==> config.mk <==
export PLATFORM = ihp-sg13g2
export DESIGN_NAME = eth10base_t_rx
export DESIGN_NICKNAME = d
export VERILOG_FILES = /design/src/rtl/eth10base_t_rx.sv
export SDC_FILE = /design/constraint.sdc
export NUM_CORES = 1
export LEC_CHECK = 0
export BUFFER_PORTS_ARGS = -buffer_cell sg13g2_buf_2
export CAP_MARGIN = 15
export CORE_ASPECT_RATIO = 1.2
export CORE_UTILIZATION = 60
export CTS_BUF_LIST = sg13g2_buf_4
export DETAILED_ROUTE_END_ITERATION = 16
export HOLD_SLACK_MARGIN = 0.12
export PLACE_DENSITY = 0.86
export SETUP_SLACK_MARGIN = 0.02
export SYNTH_ARGS = -nofsm -noshare
export SYNTH_HDL_FRONTEND = slang
export SYNTH_SLANG_ARGS = --single-unit
export TNS_END_PERCENT = 20
==> constraint.sdc <==
create_clock -name clk -period 1.5 [get_ports clk]
set_input_delay 0.15 -clock clk [delete_from_list [all_inputs] [get_ports clk]]
set_output_delay 0.15 -clock clk [all_outputs]
set_load 0.02 [all_outputs]
==> src/rtl/eth10base_t_rx.sv <==
`default_nettype none
// ============================================================================
// Module   : eth10base_t_rx
// Brief    : 10BASE-T receive path - Manchester decode, SFD strip, NLP link.
// Revision : 1.0 - initial release
// ============================================================================
module eth10base_t_rx #(
   parameter int CLK_PER_BIT  = 8,
   parameter int LINK_TIMEOUT = 4000000,
   parameter int NLP_MIN      = 4,
   parameter int NLP_MAX      = 16
) (
   input  logic       clk,
   input  logic       rst,
   input  logic       rxd,
   output logic [7:0] rx_data,
   output logic       rx_valid,
   output logic       rx_dv,
   output logic       rx_eof,
   output logic       rx_dribble,
   output logic       link_ok,
   output logic       nlp_seen
);

   localparam int c_Q3  = (3 * CLK_PER_BIT) / 4;
   localparam int c_EOC = (3 * CLK_PER_BIT) / 2;
   localparam int c_BW  = $clog2(c_EOC + 1);
   localparam int c_PW  = $clog2(NLP_MAX + 2);
   localparam int c_LW  = $clog2(CLK_PER_BIT + 1);

   typedef enum logic [1:0] {
      ST_IDLE = 2'd0,
      ST_HUNT = 2'd1,
      ST_DATA = 2'd2
   } state_t;

   state_t          r_state, w_state_nx;
   logic            r_sync1, r_sync2, r_prev;
   logic [c_BW-1:0] r_bit_cnt, w_bit_cnt_nx;
   logic [c_PW-1:0] r_pw, w_pw_nx;
   logic [c_LW-1:0] r_low_cnt, w_low_cnt_nx;
   logic            r_in_pulse, w_in_pulse_nx;
   logic            r_low_wait, w_low_wait_nx;
   logic [7:0]      r_shift, w_shift_nx;
   logic [7:0]      r_data, w_data_nx;
   logic [2:0]      r_bcnt, w_bcnt_nx;
   logic            r_valid, w_valid_nx;
   logic            r_dv, w_dv_nx;
   logic            r_eof, w_eof_nx;
   logic            r_dribble, w_dribble_nx;
   logic            r_nlp, w_nlp_nx;
   logic            r_link_ok, r_have_nlp;
   logic [31:0]     r_tmr;
   logic            w_edge, w_rise, w_fall, w_mid, w_eoc;
   logic [7:0]      w_shifted;

   always_ff @(posedge clk) begin
      if (rst) begin
         r_sync1 <= 1'b0;
         r_sync2 <= 1'b0;
         r_prev  <= 1'b0;
      end else begin
         r_sync1 <= rxd;
         r_sync2 <= r_sync1;
         r_prev  <= r_sync2;
      end
   end

   assign w_edge    = r_sync2 ^ r_prev;
   assign w_rise    = w_edge & r_sync2;
   assign w_fall    = w_edge & ~r_sync2;
   assign w_mid     = w_edge && (r_bit_cnt >= c_BW'(c_Q3));
   assign w_eoc     = !w_edge && (r_bit_cnt == c_BW'(c_EOC));
   assign w_shifted = {r_sync2, r_shift[7:1]};

   always_ff @(posedge clk) begin
      if (rst) begin
         r_state    <= ST_IDLE;
         r_bit_cnt  <= '0;
         r_pw       <= '0;
         r_low_cnt  <= '0;
         r_in_pulse <= 1'b0;
         r_low_wait <= 1'b0;
         r_shift    <= 8'h00;
         r_data     <= 8'h00;
         r_bcnt     <= 3'd0;
         r_valid    <= 1'b0;
         r_dv       <= 1'b0;
         r_eof      <= 1'b0;
         r_dribble  <= 1'b0;
         r_nlp      <= 1'b0;
      end else begin
         r_state    <= w_state_nx;
         r_bit_cnt  <= w_bit_cnt_nx;
         r_pw       <= w_pw_nx;
         r_low_cnt  <= w_low_cnt_nx;
         r_in_pulse <= w_in_pulse_nx;
         r_low_wait <= w_low_wait_nx;
         r_shift    <= w_shift_nx;
         r_data     <= w_data_nx;
         r_bcnt     <= w_bcnt_nx;
         r_valid    <= w_valid_nx;
         r_dv       <= w_dv_nx;
         r_eof      <= w_eof_nx;
         r_dribble  <= w_dribble_nx;
         r_nlp      <= w_nlp_nx;
      end
   end

   always_comb begin
      w_state_nx    = r_state;
      w_bit_cnt_nx  = r_bit_cnt;
      w_pw_nx       = r_pw;
      w_low_cnt_nx  = r_low_cnt;
      w_in_pulse_nx = r_in_pulse;
      w_low_wait_nx = r_low_wait;
      w_shift_nx    = r_shift;
      w_data_nx     = r_data;
      w_bcnt_nx     = r_bcnt;
      w_valid_nx    = 1'b0;
      w_dv_nx       = r_dv;
      w_eof_nx      = 1'b0;
      w_dribble_nx  = 1'b0;
      w_nlp_nx      = 1'b0;
      if (r_bit_cnt != c_BW'(c_EOC)) begin
         w_bit_cnt_nx = r_bit_cnt + c_BW'(1);
      end

      case (r_state)
         ST_IDLE: begin
            if (r_low_wait) begin
               // An edge this soon after a pulse means Manchester carrier;
               // that edge is the first mid-bit edge of the frame.
               if (w_edge) begin
                  w_state_nx    = ST_HUNT;
                  w_low_wait_nx = 1'b0;
                  w_bit_cnt_nx  = c_BW'(1);
                  w_shift_nx    = {r_sync2, 7'd0};
               end else if (r_low_cnt == c_LW'(CLK_PER_BIT - 1)) begin
                  w_low_wait_nx = 1'b0;
                  w_nlp_nx      = 1'b1;
               end else begin
                  w_low_cnt_nx = r_low_cnt + c_LW'(1);
               end
            end else if (r_in_pulse) begin
               if (w_fall) begin
                  w_in_pulse_nx = 1'b0;
                  if ((r_pw >= c_PW'(NLP_MIN)) && (r_pw <= c_PW'(NLP_MAX))) begin
                     w_low_wait_nx = 1'b1;
                     w_low_cnt_nx  = '0;
                  end
               end else if (r_pw != c_PW'(NLP_MAX + 1)) begin
                  w_pw_nx = r_pw + c_PW'(1);
               end
            end else if (w_rise) begin
               w_in_pulse_nx = 1'b1;
               w_pw_nx       = c_PW'(1);
            end
         end

         ST_HUNT: begin
            if (w_mid) begin
               w_bit_cnt_nx = c_BW'(1);
               w_shift_nx   = w_shifted;
               if (w_shifted == 8'hD5) begin
                  w_state_nx = ST_DATA;
                  w_dv_nx    = 1'b1;
                  w_bcnt_nx  = 3'd0;
               end
            end else if (w_eoc) begin
               w_state_nx = ST_IDLE;
            end
         end

         ST_DATA: begin
            if (w_mid) begin
               w_bit_cnt_nx = c_BW'(1);
               w_shift_nx   = w_shifted;
               w_bcnt_nx    = r_bcnt + 3'd1;
               if (r_bcnt == 3'd7) begin
                  w_data_nx  = w_shifted;
                  w_valid_nx = 1'b1;
               end
            end else if (w_eoc) begin
               w_state_nx   = ST_IDLE;
               w_eof_nx     = 1'b1;
               w_dribble_nx = (r_bcnt != 3'd0);
               w_dv_nx      = 1'b0;
            end
         end

         default: begin
            w_state_nx = ST_IDLE;
            w_dv_nx    = 1'b0;
         end
      endcase
   end

   // Link integrity: a frame or a pair of timely NLPs asserts the link.
   always_ff @(posedge clk) begin
      if (rst) begin
         r_link_ok  <= 1'b0;
         r_have_nlp <= 1'b0;
         r_tmr      <= 32'd0;
      end else if (w_nlp_nx || w_eof_nx) begin
         r_tmr <= 32'd0;
         if (w_nlp_nx) begin
            r_have_nlp <= 1'b1;
         end
         if (w_eof_nx || (r_have_nlp && (r_tmr < 32'(LINK_TIMEOUT)))) begin
            r_link_ok <= 1'b1;
         end
      end else if (r_tmr >= 32'(LINK_TIMEOUT)) begin
         r_link_ok  <= 1'b0;
         r_have_nlp <= 1'b0;
      end else begin
         r_tmr <= r_tmr + 32'd1;
      end
   end

   assign rx_data    = r_data;
   assign rx_valid   = r_valid;
   assign rx_dv      = r_dv;
   assign rx_eof     = r_eof;
   assign rx_dribble = r_dribble;
   assign link_ok    = r_link_ok;
   assign nlp_seen   = r_nlp;

endmodule
`default_nettype wire
======== After elaboration in Yosys (flattened, before gate mapping) ========
Index checks and enable logic that the tools add are counted.
storage, ports and cells
  register bits ........................... 78
  input bits .............................. 3
  logic and storage cells ................. 149
cells by class
  $add $sub $neg .......................... 5
  magnitude comparators ................... 5
  eq/ne operators ......................... 23
  mux-type cells .......................... 57
  bitwise operators ....................... 9
  reduce and logical (&&, ||, !) cells .... 30
operators with widths
  operator                                                             count
  2-to-1 mux 4 bit                                                     10
  adder 32 x 1 -> 32 bit, second input constant                        1
  greater-or-equal comparator 32 x 22 -> 1 bit, second input constant  1
  < comparator 32 x 22 -> 1 bit, second input constant                 1
  2-to-1 mux 1 bit                                                     26
  2-to-1 mux 8 bit                                                     3
  inequality test 2 bit, second input constant                         11
  2-to-1 mux 5 bit                                                     4
  case mux 8 bit (2 select lines)                                      1
  nonzero test 2 bit                                                   7
  2-to-1 mux 2 bit                                                     6
  AND reduction 4 bit                                                  3
  AND reduction 5 bit                                                  2
  2-to-1 mux 3 bit                                                     3
  adder 4 x 1 -> 4 bit, second input constant                          2
  equality test 8 bit, second input constant                           1
  case mux 4 bit (2 select lines)                                      1
  inequality test 2 x 1 -> 1 bit, second input constant                3
  inverter 1 bit                                                       6
  case mux 2 bit (3 select lines)                                      1
  case mux 3 bit (2 select lines)                                      1
  AND reduction 2 bit                                                  3
  AND reduction 6 bit                                                  1
  adder 5 x 1 -> 5 bit, second input constant                          1
  other kinds (24)                                                     30

======== Longest topological paths before layout ========
Gate-level depths: netlist of run 1.
  word-level depth ........................ 9
  gate-level depth with buffers ........... 8

======== Worst setup path before layout of run 1 ========
OpenSTA, ideal clock, no wires.
  path kind ............................... register to register
  start ................................... register r_tmr[11]
  end ..................................... register r_tmr[20]
  library setup time ...................... 118 ps
  data arrival time ....................... 1084 ps
  data required time ...................... 1382 ps
  slack ................................... 299 ps
  stages on the path, launching flop included .. 7
  path buffers ............................ 0
  period minus slack after synthesis ...... 1201 ps
  path through ............................ dfrbpq_1 -> nand4_1 -> nor3_2 -> nand3_1 -> nor4_2 -> nand3_1 -> mux2_1
on the way
  word-level cells in the longest chain between the ends .. 1
  elaborated cells on any way between the ends .. 2
ends and longest elaborated chain
  item                                                                                    line      source
  start, declared                                                                         53        logic [31:0] r_tmr;
  start signal, assigned                                                                  217       r_tmr <= r_tmr + 32'd1;
  adder 32 x 1 -> 32 bit or greater-or-equal comparator 32 x 22 -> 1 bit (tied branches)  217, 213
Parallel ways exist; a longest one is shown, timed or not.
A chain may end at the register's enable or synchronous reset.

======== Worst setup path after layout of run 1 ========
  start ................................... register r_bit_cnt[2]
  end ..................................... register r_tmr[20]
on the way
  word-level cells in the longest chain between the ends .. 7
  elaborated cells on any way between the ends .. 9
ends and longest elaborated chain
  item                                                                                line  source
  start, declared                                                                     39    logic [c_BW-1:0] r_bit_cnt, w_bit_cnt_nx;
  start signal, assigned                                                              94    r_bit_cnt <= w_bit_cnt_nx;
  branches (longest 3 deep; another with greater-or-equal comparator 4 x 3 -> 1 bit)  n/a
  2-to-1 mux 1 bit *                                                                  176   if (w_mid) begin
  2-to-1 mux 1 bit *                                                                  129   case (r_state)
  logical OR 1 bit *                                                                  205   end else if (w_nlp_nx || w_eof_nx) begin
  OR reduction 2 bit (no source line) *                                               n/a
Every way passes the cells marked *.

==> results of run 1 <==
-- power by group through the flow --
stage | Combinational [uW] | Clock (uW) | Sequential [uW]
after floorplan | 70.0 | 0 | 2840
after global placement | 81.8 | 0 | 2840
after detailed placement | 84.8 | 0 | 2850
after CTS | 87.5 | 893 | 2810
after global routing | 105 | 988 | 2810
final | 90.9 | 866 | 2810
-- routing by layer --
layer / up-vias / share of wire [%]
Metal1: 1569 / -
Metal2: 1190 / 61
Metal3: 83 / 35
Metal4: 3 / 4.3
Metal5: - / 0.28
-- kinds of logic (layout without fill, tap and decap cells) --
family	Yosys count	in the layout	synth area share [%]
and+or+nand+nor	194	194	25.5
buffers and inverters	41	83	3.97
DFF	77	77	55.8
AOI/OAI and AO/OA	62	62	8.37
muxes	1	1	0.268
xor gates and xnor gates	28	28	6.01
other	1	77	0.107
-- stage by stage --
step / utilization (%) / area (sq um) / std cells / total power, uW / hold slack [ns]
detailed placement: 68.4 / 7490 / 500 / 2930 / 0.260
global placement: 68.4 / 7490 / 500 / 2930 / 0.250
CTS: 71.0 / 7770 / 521 / 3790 / 0.174
floorplan: - / 7310 / 480 / 2910 / 0.240
global route: 71.1 / 7780 / 522 / 3900 / 0.167
finish: 71.1 / 7780 / 522 / 3770 / 0.180
-- final cells by class --
type | count | area share, %
clock buffer | 17 | 3.17
inverter | 22 | 1.54
sequential | 77 | 48.5
multi-input combinational | 285 | 34.9
clock inverter | 3 | 0.210
timing repair buffer | 41 | 4.48
tie | 77 | 7.18
-- cells in the mapped netlist, types with 3 or more instances --
master | n | area [sq um]
and2_1 | 20 | 181
xor2_1 | 6 | 87.1
or2_1 | 5 | 45.4
nor4_1 | 10 | 109
nand2b_1 | 12 | 109
nor3_1 | 22 | 200
nor2_1 | 41 | 298
nand3b_1 | 4 | 50.8
nor2b_1 | 12 | 109
buf_1 | 13 | 94.3
nand2_1 | 39 | 283
buf_2 | 6 | 54.4
xnor2_1 | 22 | 319
dfrbpq_1 | 77 | 3770
inv_1 | 22 | 120
nand4_1 | 5 | 54.4
nand3_1 | 13 | 118
a21oi_1 | 36 | 327
o21ai_1 | 25 | 227
and4_1 | 3 | 43.5
-- what timing repair did --
item,CTS,global route
setup buffers,0,1
gates resized for setup,0,3
setup endpoints to repair,0,12
hold buffers,1,0
hold endpoints to repair,1,0
-- critical path: cells and delay by family, from the launching register on --
kind / cells / cell delay, ns
mux: 1 / 0.11
flops: 1 / 0.24
buf+inv: 1 / 0.15
simple gates: 5 / 0.76
-- registers in the layout, summed over array words and instances, names as in the netlist, 2 cells and up --
signal	flops
r_bcnt	3
r_bit_cnt	4
r_low_cnt	4
r_pw	5
r_shift	7
r_state	2
r_tmr	32
rx_data	8
-- worst min-delay path by stage --
| stage | start | endpoint | slack (ns) |
|---|---|---|---|
| 6_report | rst | r_tmr[30] | 0.18 |
| 5_1_grt | rst | r_tmr[30] | 0.17 |
| 4_1_cts | rst | r_tmr[30] | 0.17 |
| 2_1_floorplan | rxd | r_sync1 | 0.24 |
| 3_3_place_gp | r_sync1 | r_sync2 | 0.25 |
| 3_5_place_dp | r_sync1 | r_sync2 | 0.26 |
==> reports/metrics.csv, run 1 <==
metric;value;unit
Setup crit start;r_bit_cnt[2];
final worst-path cycle share;91.3;%
Gate Count Post-Synth;404;
Worst Setup EP;r_tmr[20];
Post-Route Setup TNS;0;ns
Clk pin slew, worst setup/hold paths;0.04;ns
DR iter-0 viols;224;
part of the power in registers;74.6;%
largest net degree at the start of global routing;17;
outcome;complete, but fails checks;
Fin. Hold Viols;0;
Tmin final;1.37;ns
RSZ-0062 raised after global routing;yes;
Final Worst Setup Slack;0.131;ns
Via Count;2845;
worst-margin pin slew;0.353;ns
worst vdd ir;0.00891;V
CTS Root Cell;buf_4;
Metal2 WL;6050;um
final global-route overflow total;0;
Total GRT Usage;7.44;%
crit path max fanout;6;
failing checks;max-fanout violations;
worst skew pair latency;0.28;ns
IO Port Bufs;16;
Metal4 WL;432;um
internal power;3240;uW
max-fanout violation count;1;
ANT cells;0;
Pre-antenna DRT Iters;4;
Slew Viols, Final;0;
Leakage;0.230;uW
startpoint of the worst-slack reg-to-reg timing path;r_bit_cnt[2];
gr busiest metal;Metal2;
Sw Share;14.0;%
Metal3 usage;9.32;%
critical-path cell list;nand3b_1 -> nor3_2 -> and2_1 -> or3_1 -> buf_1 -> nor2_1 -> mux2_1;
CTS tree;built;
Top FF cell, synth;dfrbpq_1;
Post-Route WL;9950;um
Mapped Area;6760;sq um
Critical-path top delay cell;dfrbpq_1;
I/O pins;17;
Die Wd;132;um
routability cong.;0.449;
share of cells above drive strength 1;8.62;%
Seq/Total Area, Yosys;55.8;%
worst slack at placement;0.0763;ns
Metal4 GRT Util;0.0462;%
grt Metal2 use;21.9;%
Hold WC Path Type;input pin to register;
combinational power share;2.4;%
Yosys reg bits;77;
Pwr Density;484;nW/um^2
most common cell after layout, fill and taps aside;tiehi;
Clock Skew;0.00499;ns
vias in the first global route;2847;
maximum root-to-sink buffer count;2;
Antenna Nets Post-Route;0;
critical path arrival;1.53;ns
routed wl Metal3;3440;um
nets;524;
Register-to-Register Setup Slack;0.13;ns
Core Box Area;10900;sq um
multi-input combinational cell area;2720;sq um
initial antenna violation count;0;
crit end category;register;
Die ar.;20000;sq um
most frequent cells in the layout;tiehi, dfrbpq_1, nor2_1;
syn avg cell area;16.7;sq um
critical path class;register to register;
# setup viols final;0;
FF-to-FF End;r_tmr[20];
FMAX;730;MHz
CP Launch Type;register;
max incr delay on CP;0.24;ns
Warnings, synthesis;1;
P_sw;526;uW
# clock sinks;77;
Sequential Area;3770;sq um
worst slew margin relative to its limit;85.9;%
first-pass GRT wire length;17100;um
Remaining DRCs;0;
Worst Path Required;1.67;ns
fillcell total;503;
HPWL after detailed placement;7510;um
CTS Buf Count;17;
Layout area overhead;15.1;%
initial core utilization;61.8;%
MaxCap Viol Count;0;
number of unique standard cell types used by synthesis;27;
CTS H-tree depth;4;
FP Rows;30;
die span in y;151;um
clock power share;23.0;%
vias per cell;5.45;
Worst Hold Depth;3;
Tapcells;0;
R2R cell count;7;
WL/cell;19.1;um
Note: power is estimated with default switching activity, not from simulation.
==> inputs of run 2 (changes only) <==
--- a/config.mk
+++ b/config.mk
@@ -6,11 +6,11 @@
 export NUM_CORES = 1
 export LEC_CHECK = 0
 export BUFFER_PORTS_ARGS = -buffer_cell sg13g2_buf_2
-export CAP_MARGIN = 15
 export CORE_ASPECT_RATIO = 1.2
 export CORE_UTILIZATION = 60
 export CTS_BUF_LIST = sg13g2_buf_4
 export DETAILED_ROUTE_END_ITERATION = 16
+export GPL_TIMING_DRIVEN = 0
 export HOLD_SLACK_MARGIN = 0.12
 export PLACE_DENSITY = 0.86
 export SETUP_SLACK_MARGIN = 0.02
==> run 2 against run 1 <==
  * The flow still finishes with violations (max-fanout violations)
  * Worst hold slack gained 0.014 ns
  * Setup slack lost 0.066 ns
  * Sequential cell count is the same
  * Sequential share of layout area shrank 1.6 points
  * Combinational power grew 14%
  * Critical path depth is the same
  * Non-clock buffer count grew 19
  * Global-route usage grew 0.63 points
  * Register-to-register slack lost 0.07 ns
  * Via count grew 7.1%
  * Sequential power is essentially flat
  * Design area grew 3.6%
  * Critical endpoint unchanged
==> reports/metrics.csv, run 2 (same netlist as run 1, synthesis figures left out) <==
metric;value;unit
Core Box Area;10900;sq um
FP Rows;30;
worst slew margin relative to its limit;85.0;%
critical path arrival;1.60;ns
CP Launch Type;register;
worst skew pair latency;0.28;ns
CTS tree;built;
Sequential Area;3780;sq um
Worst Setup EP;r_tmr[20];
vias per cell;5.63;
routability cong.;0.452;
Total GRT Usage;8.07;%
worst hold slack;0.194;ns
# setup viols final;0;
Setup crit start;r_tmr[9];
worst-margin pin slew;0.375;ns
Reg with most FFs;r_tmr;
RSZ-0062 raised after global routing;yes;
CTS Buf Count;17;
Clk pin slew, worst setup/hold paths;0.04;ns
WL/cell;21.0;um
max reg flops;32;
Clock Skew;0.00670;ns
critical path class;register to register;
ANT cells;0;
first-pass GRT wire length;18200;um
Die Wd;132;um
Worst Path Required;1.66;ns
crit path max fanout;5;
HPWL after detailed placement;7970;um
vias in the first global route;2979;
Hold WC Path Type;input pin to register;
most used cell, CP;nand3_1;
max-fanout violation count;1;
Slew Viols, Final;0;
FMAX;697;MHz
multi-input combinational cell area;2800;sq um
final global-route overflow total;0;
failing checks;max-fanout violations;
largest net degree at the start of global routing;17;
final worst-path cycle share;95.7;%
most frequent cells in the layout;tiehi, dfrbpq_1, nor2_1, nand2_1, a21oi_1;
max incr delay on CP;0.25;ns
outcome;complete, but fails checks;
initial core utilization;61.8;%
Crit path depth;7;
fillcell total;488;
# clock sinks;77;
FF-to-FF End;r_tmr[20];
share of cells above drive strength 1;13.5;%
nets;543;
most common cell after layout, fill and taps aside;tiehi;
CTS H-tree depth;4;
Critical-path top delay cell;dfrbpq_1;
I/O pins;17;
initial antenna violation count;0;
CP Buf/Inv Count;1;
Fin. Hold Viols;0;
Remaining DRCs;0;
Die ar.;20000;sq um
Register-to-Register Setup Slack;0.07;ns
Pre-antenna DRT Iters;5;
MaxCap Viol Count;0;
critical path's top delay family;simple AND/OR/NAND/NOR gates;
IO Port Bufs;16;
Layout area overhead;19.2;%
CTS Root Cell;buf_4;
Pwr Density;469;nW/um^2
Tapcells;0;
Post-Route WL;11300;um
Tmin final;1.43;ns
DR iter-0 viols;221;
R2R cell count;7;
crit end category;register;
maximum root-to-sink buffer count;2;
critical-path cell list;nand4_1 -> buf_2 -> nor3_2 -> nand3_1 -> nor4_2 -> nand3_1 -> mux2_1;
Leakage;0.217;uW
die span in y;151;um
Antenna Nets Post-Route;0;
worst vdd ir;0.00449;V
Via Count;3048;
final core occ;73.7;%
startpoint of the worst-slack reg-to-reg timing path;r_tmr[9];
==> run 2: cell count changes in the layout (fill, tap and decap cells not counted), sizes merged <==
cell and delta:
buf +19
==> run 2: worst min-delay path by stage <==
stage | startpoint | to | cells past startpoint | slack, ns
2_1_floorplan | rxd | r_sync1 | 1 | 0.24
3_3_place_gp | r_sync1 | r_sync2 | 1 | 0.25
3_5_place_dp | r_sync1 | r_sync2 | 1 | 0.26
4_1_cts | rst | r_tmr[21] | 4 | 0.16
5_1_grt | rst | r_tmr[21] | 4 | 0.19
6_report | rst | r_tmr[21] | 4 | 0.19
==> run 2: what timing repair did <==
| action | CTS | global route |
|---|---|---|
| gates resized for setup | 8 | 25 |
| hold buffers | 1 | 0 |
| pin swaps | 1 | 8 |
| endpoints found under the setup margin | 17 | 32 |
| endpoints found under the hold margin | 1 | 0 |
| setup buffers | 2 | 7 |
==> run 2: metal layers <==
layer,wire (um),up-vias,track usage [%]
Metal5,26,-,0
Metal1,-,1596,-
Metal4,802,3,0.763
Metal3,3840,110,9.91
Metal2,6660,1339,23.3
==> run 2: area by class of cell <==
cell class / instances / area share, %
buffer: 19 / 1.91
clock buffer: 17 / 3.06
clock inverter: 3 / 0.203
inverter: 22 / 1.51
multi-input combinational: 285 / 34.8
sequential: 77 / 46.9
tie: 77 / 6.93
timing repair buffer: 41 / 4.73
==> run 2: power breakdown <==
part	switching, uW	internal [uW]
logic	69.3	34.5
clock network	446	418
registers	14.9	2800
==> run 2: through the flow <==
stage | cells | setup slack, ns | area (sq um) | TNS, ns | total power [uW]
floorplan | 480 | 0.299 | 7310 | 0 | 2910
global placement | 496 | 0.156 | 7460 | 0 | 2930
detailed placement | 511 | -0.0990 | 7570 | -0.513 | 2940
CTS | 534 | 0.0297 | 7900 | 0 | 3790
global route | 541 | -0.0222 | 8060 | -0.0527 | 3900
finish | 541 | 0.0652 | 8060 | 0 | 3780
==> run 2: worst register-to-register path: cells and delay by family, from the launching register on <==
kind	cells	stage delay, ns
multiplexers	1	0.17
AND/OR/NAND/NOR	5	0.75
flip-flops	1	0.25
buffers and inverters	1	0.14
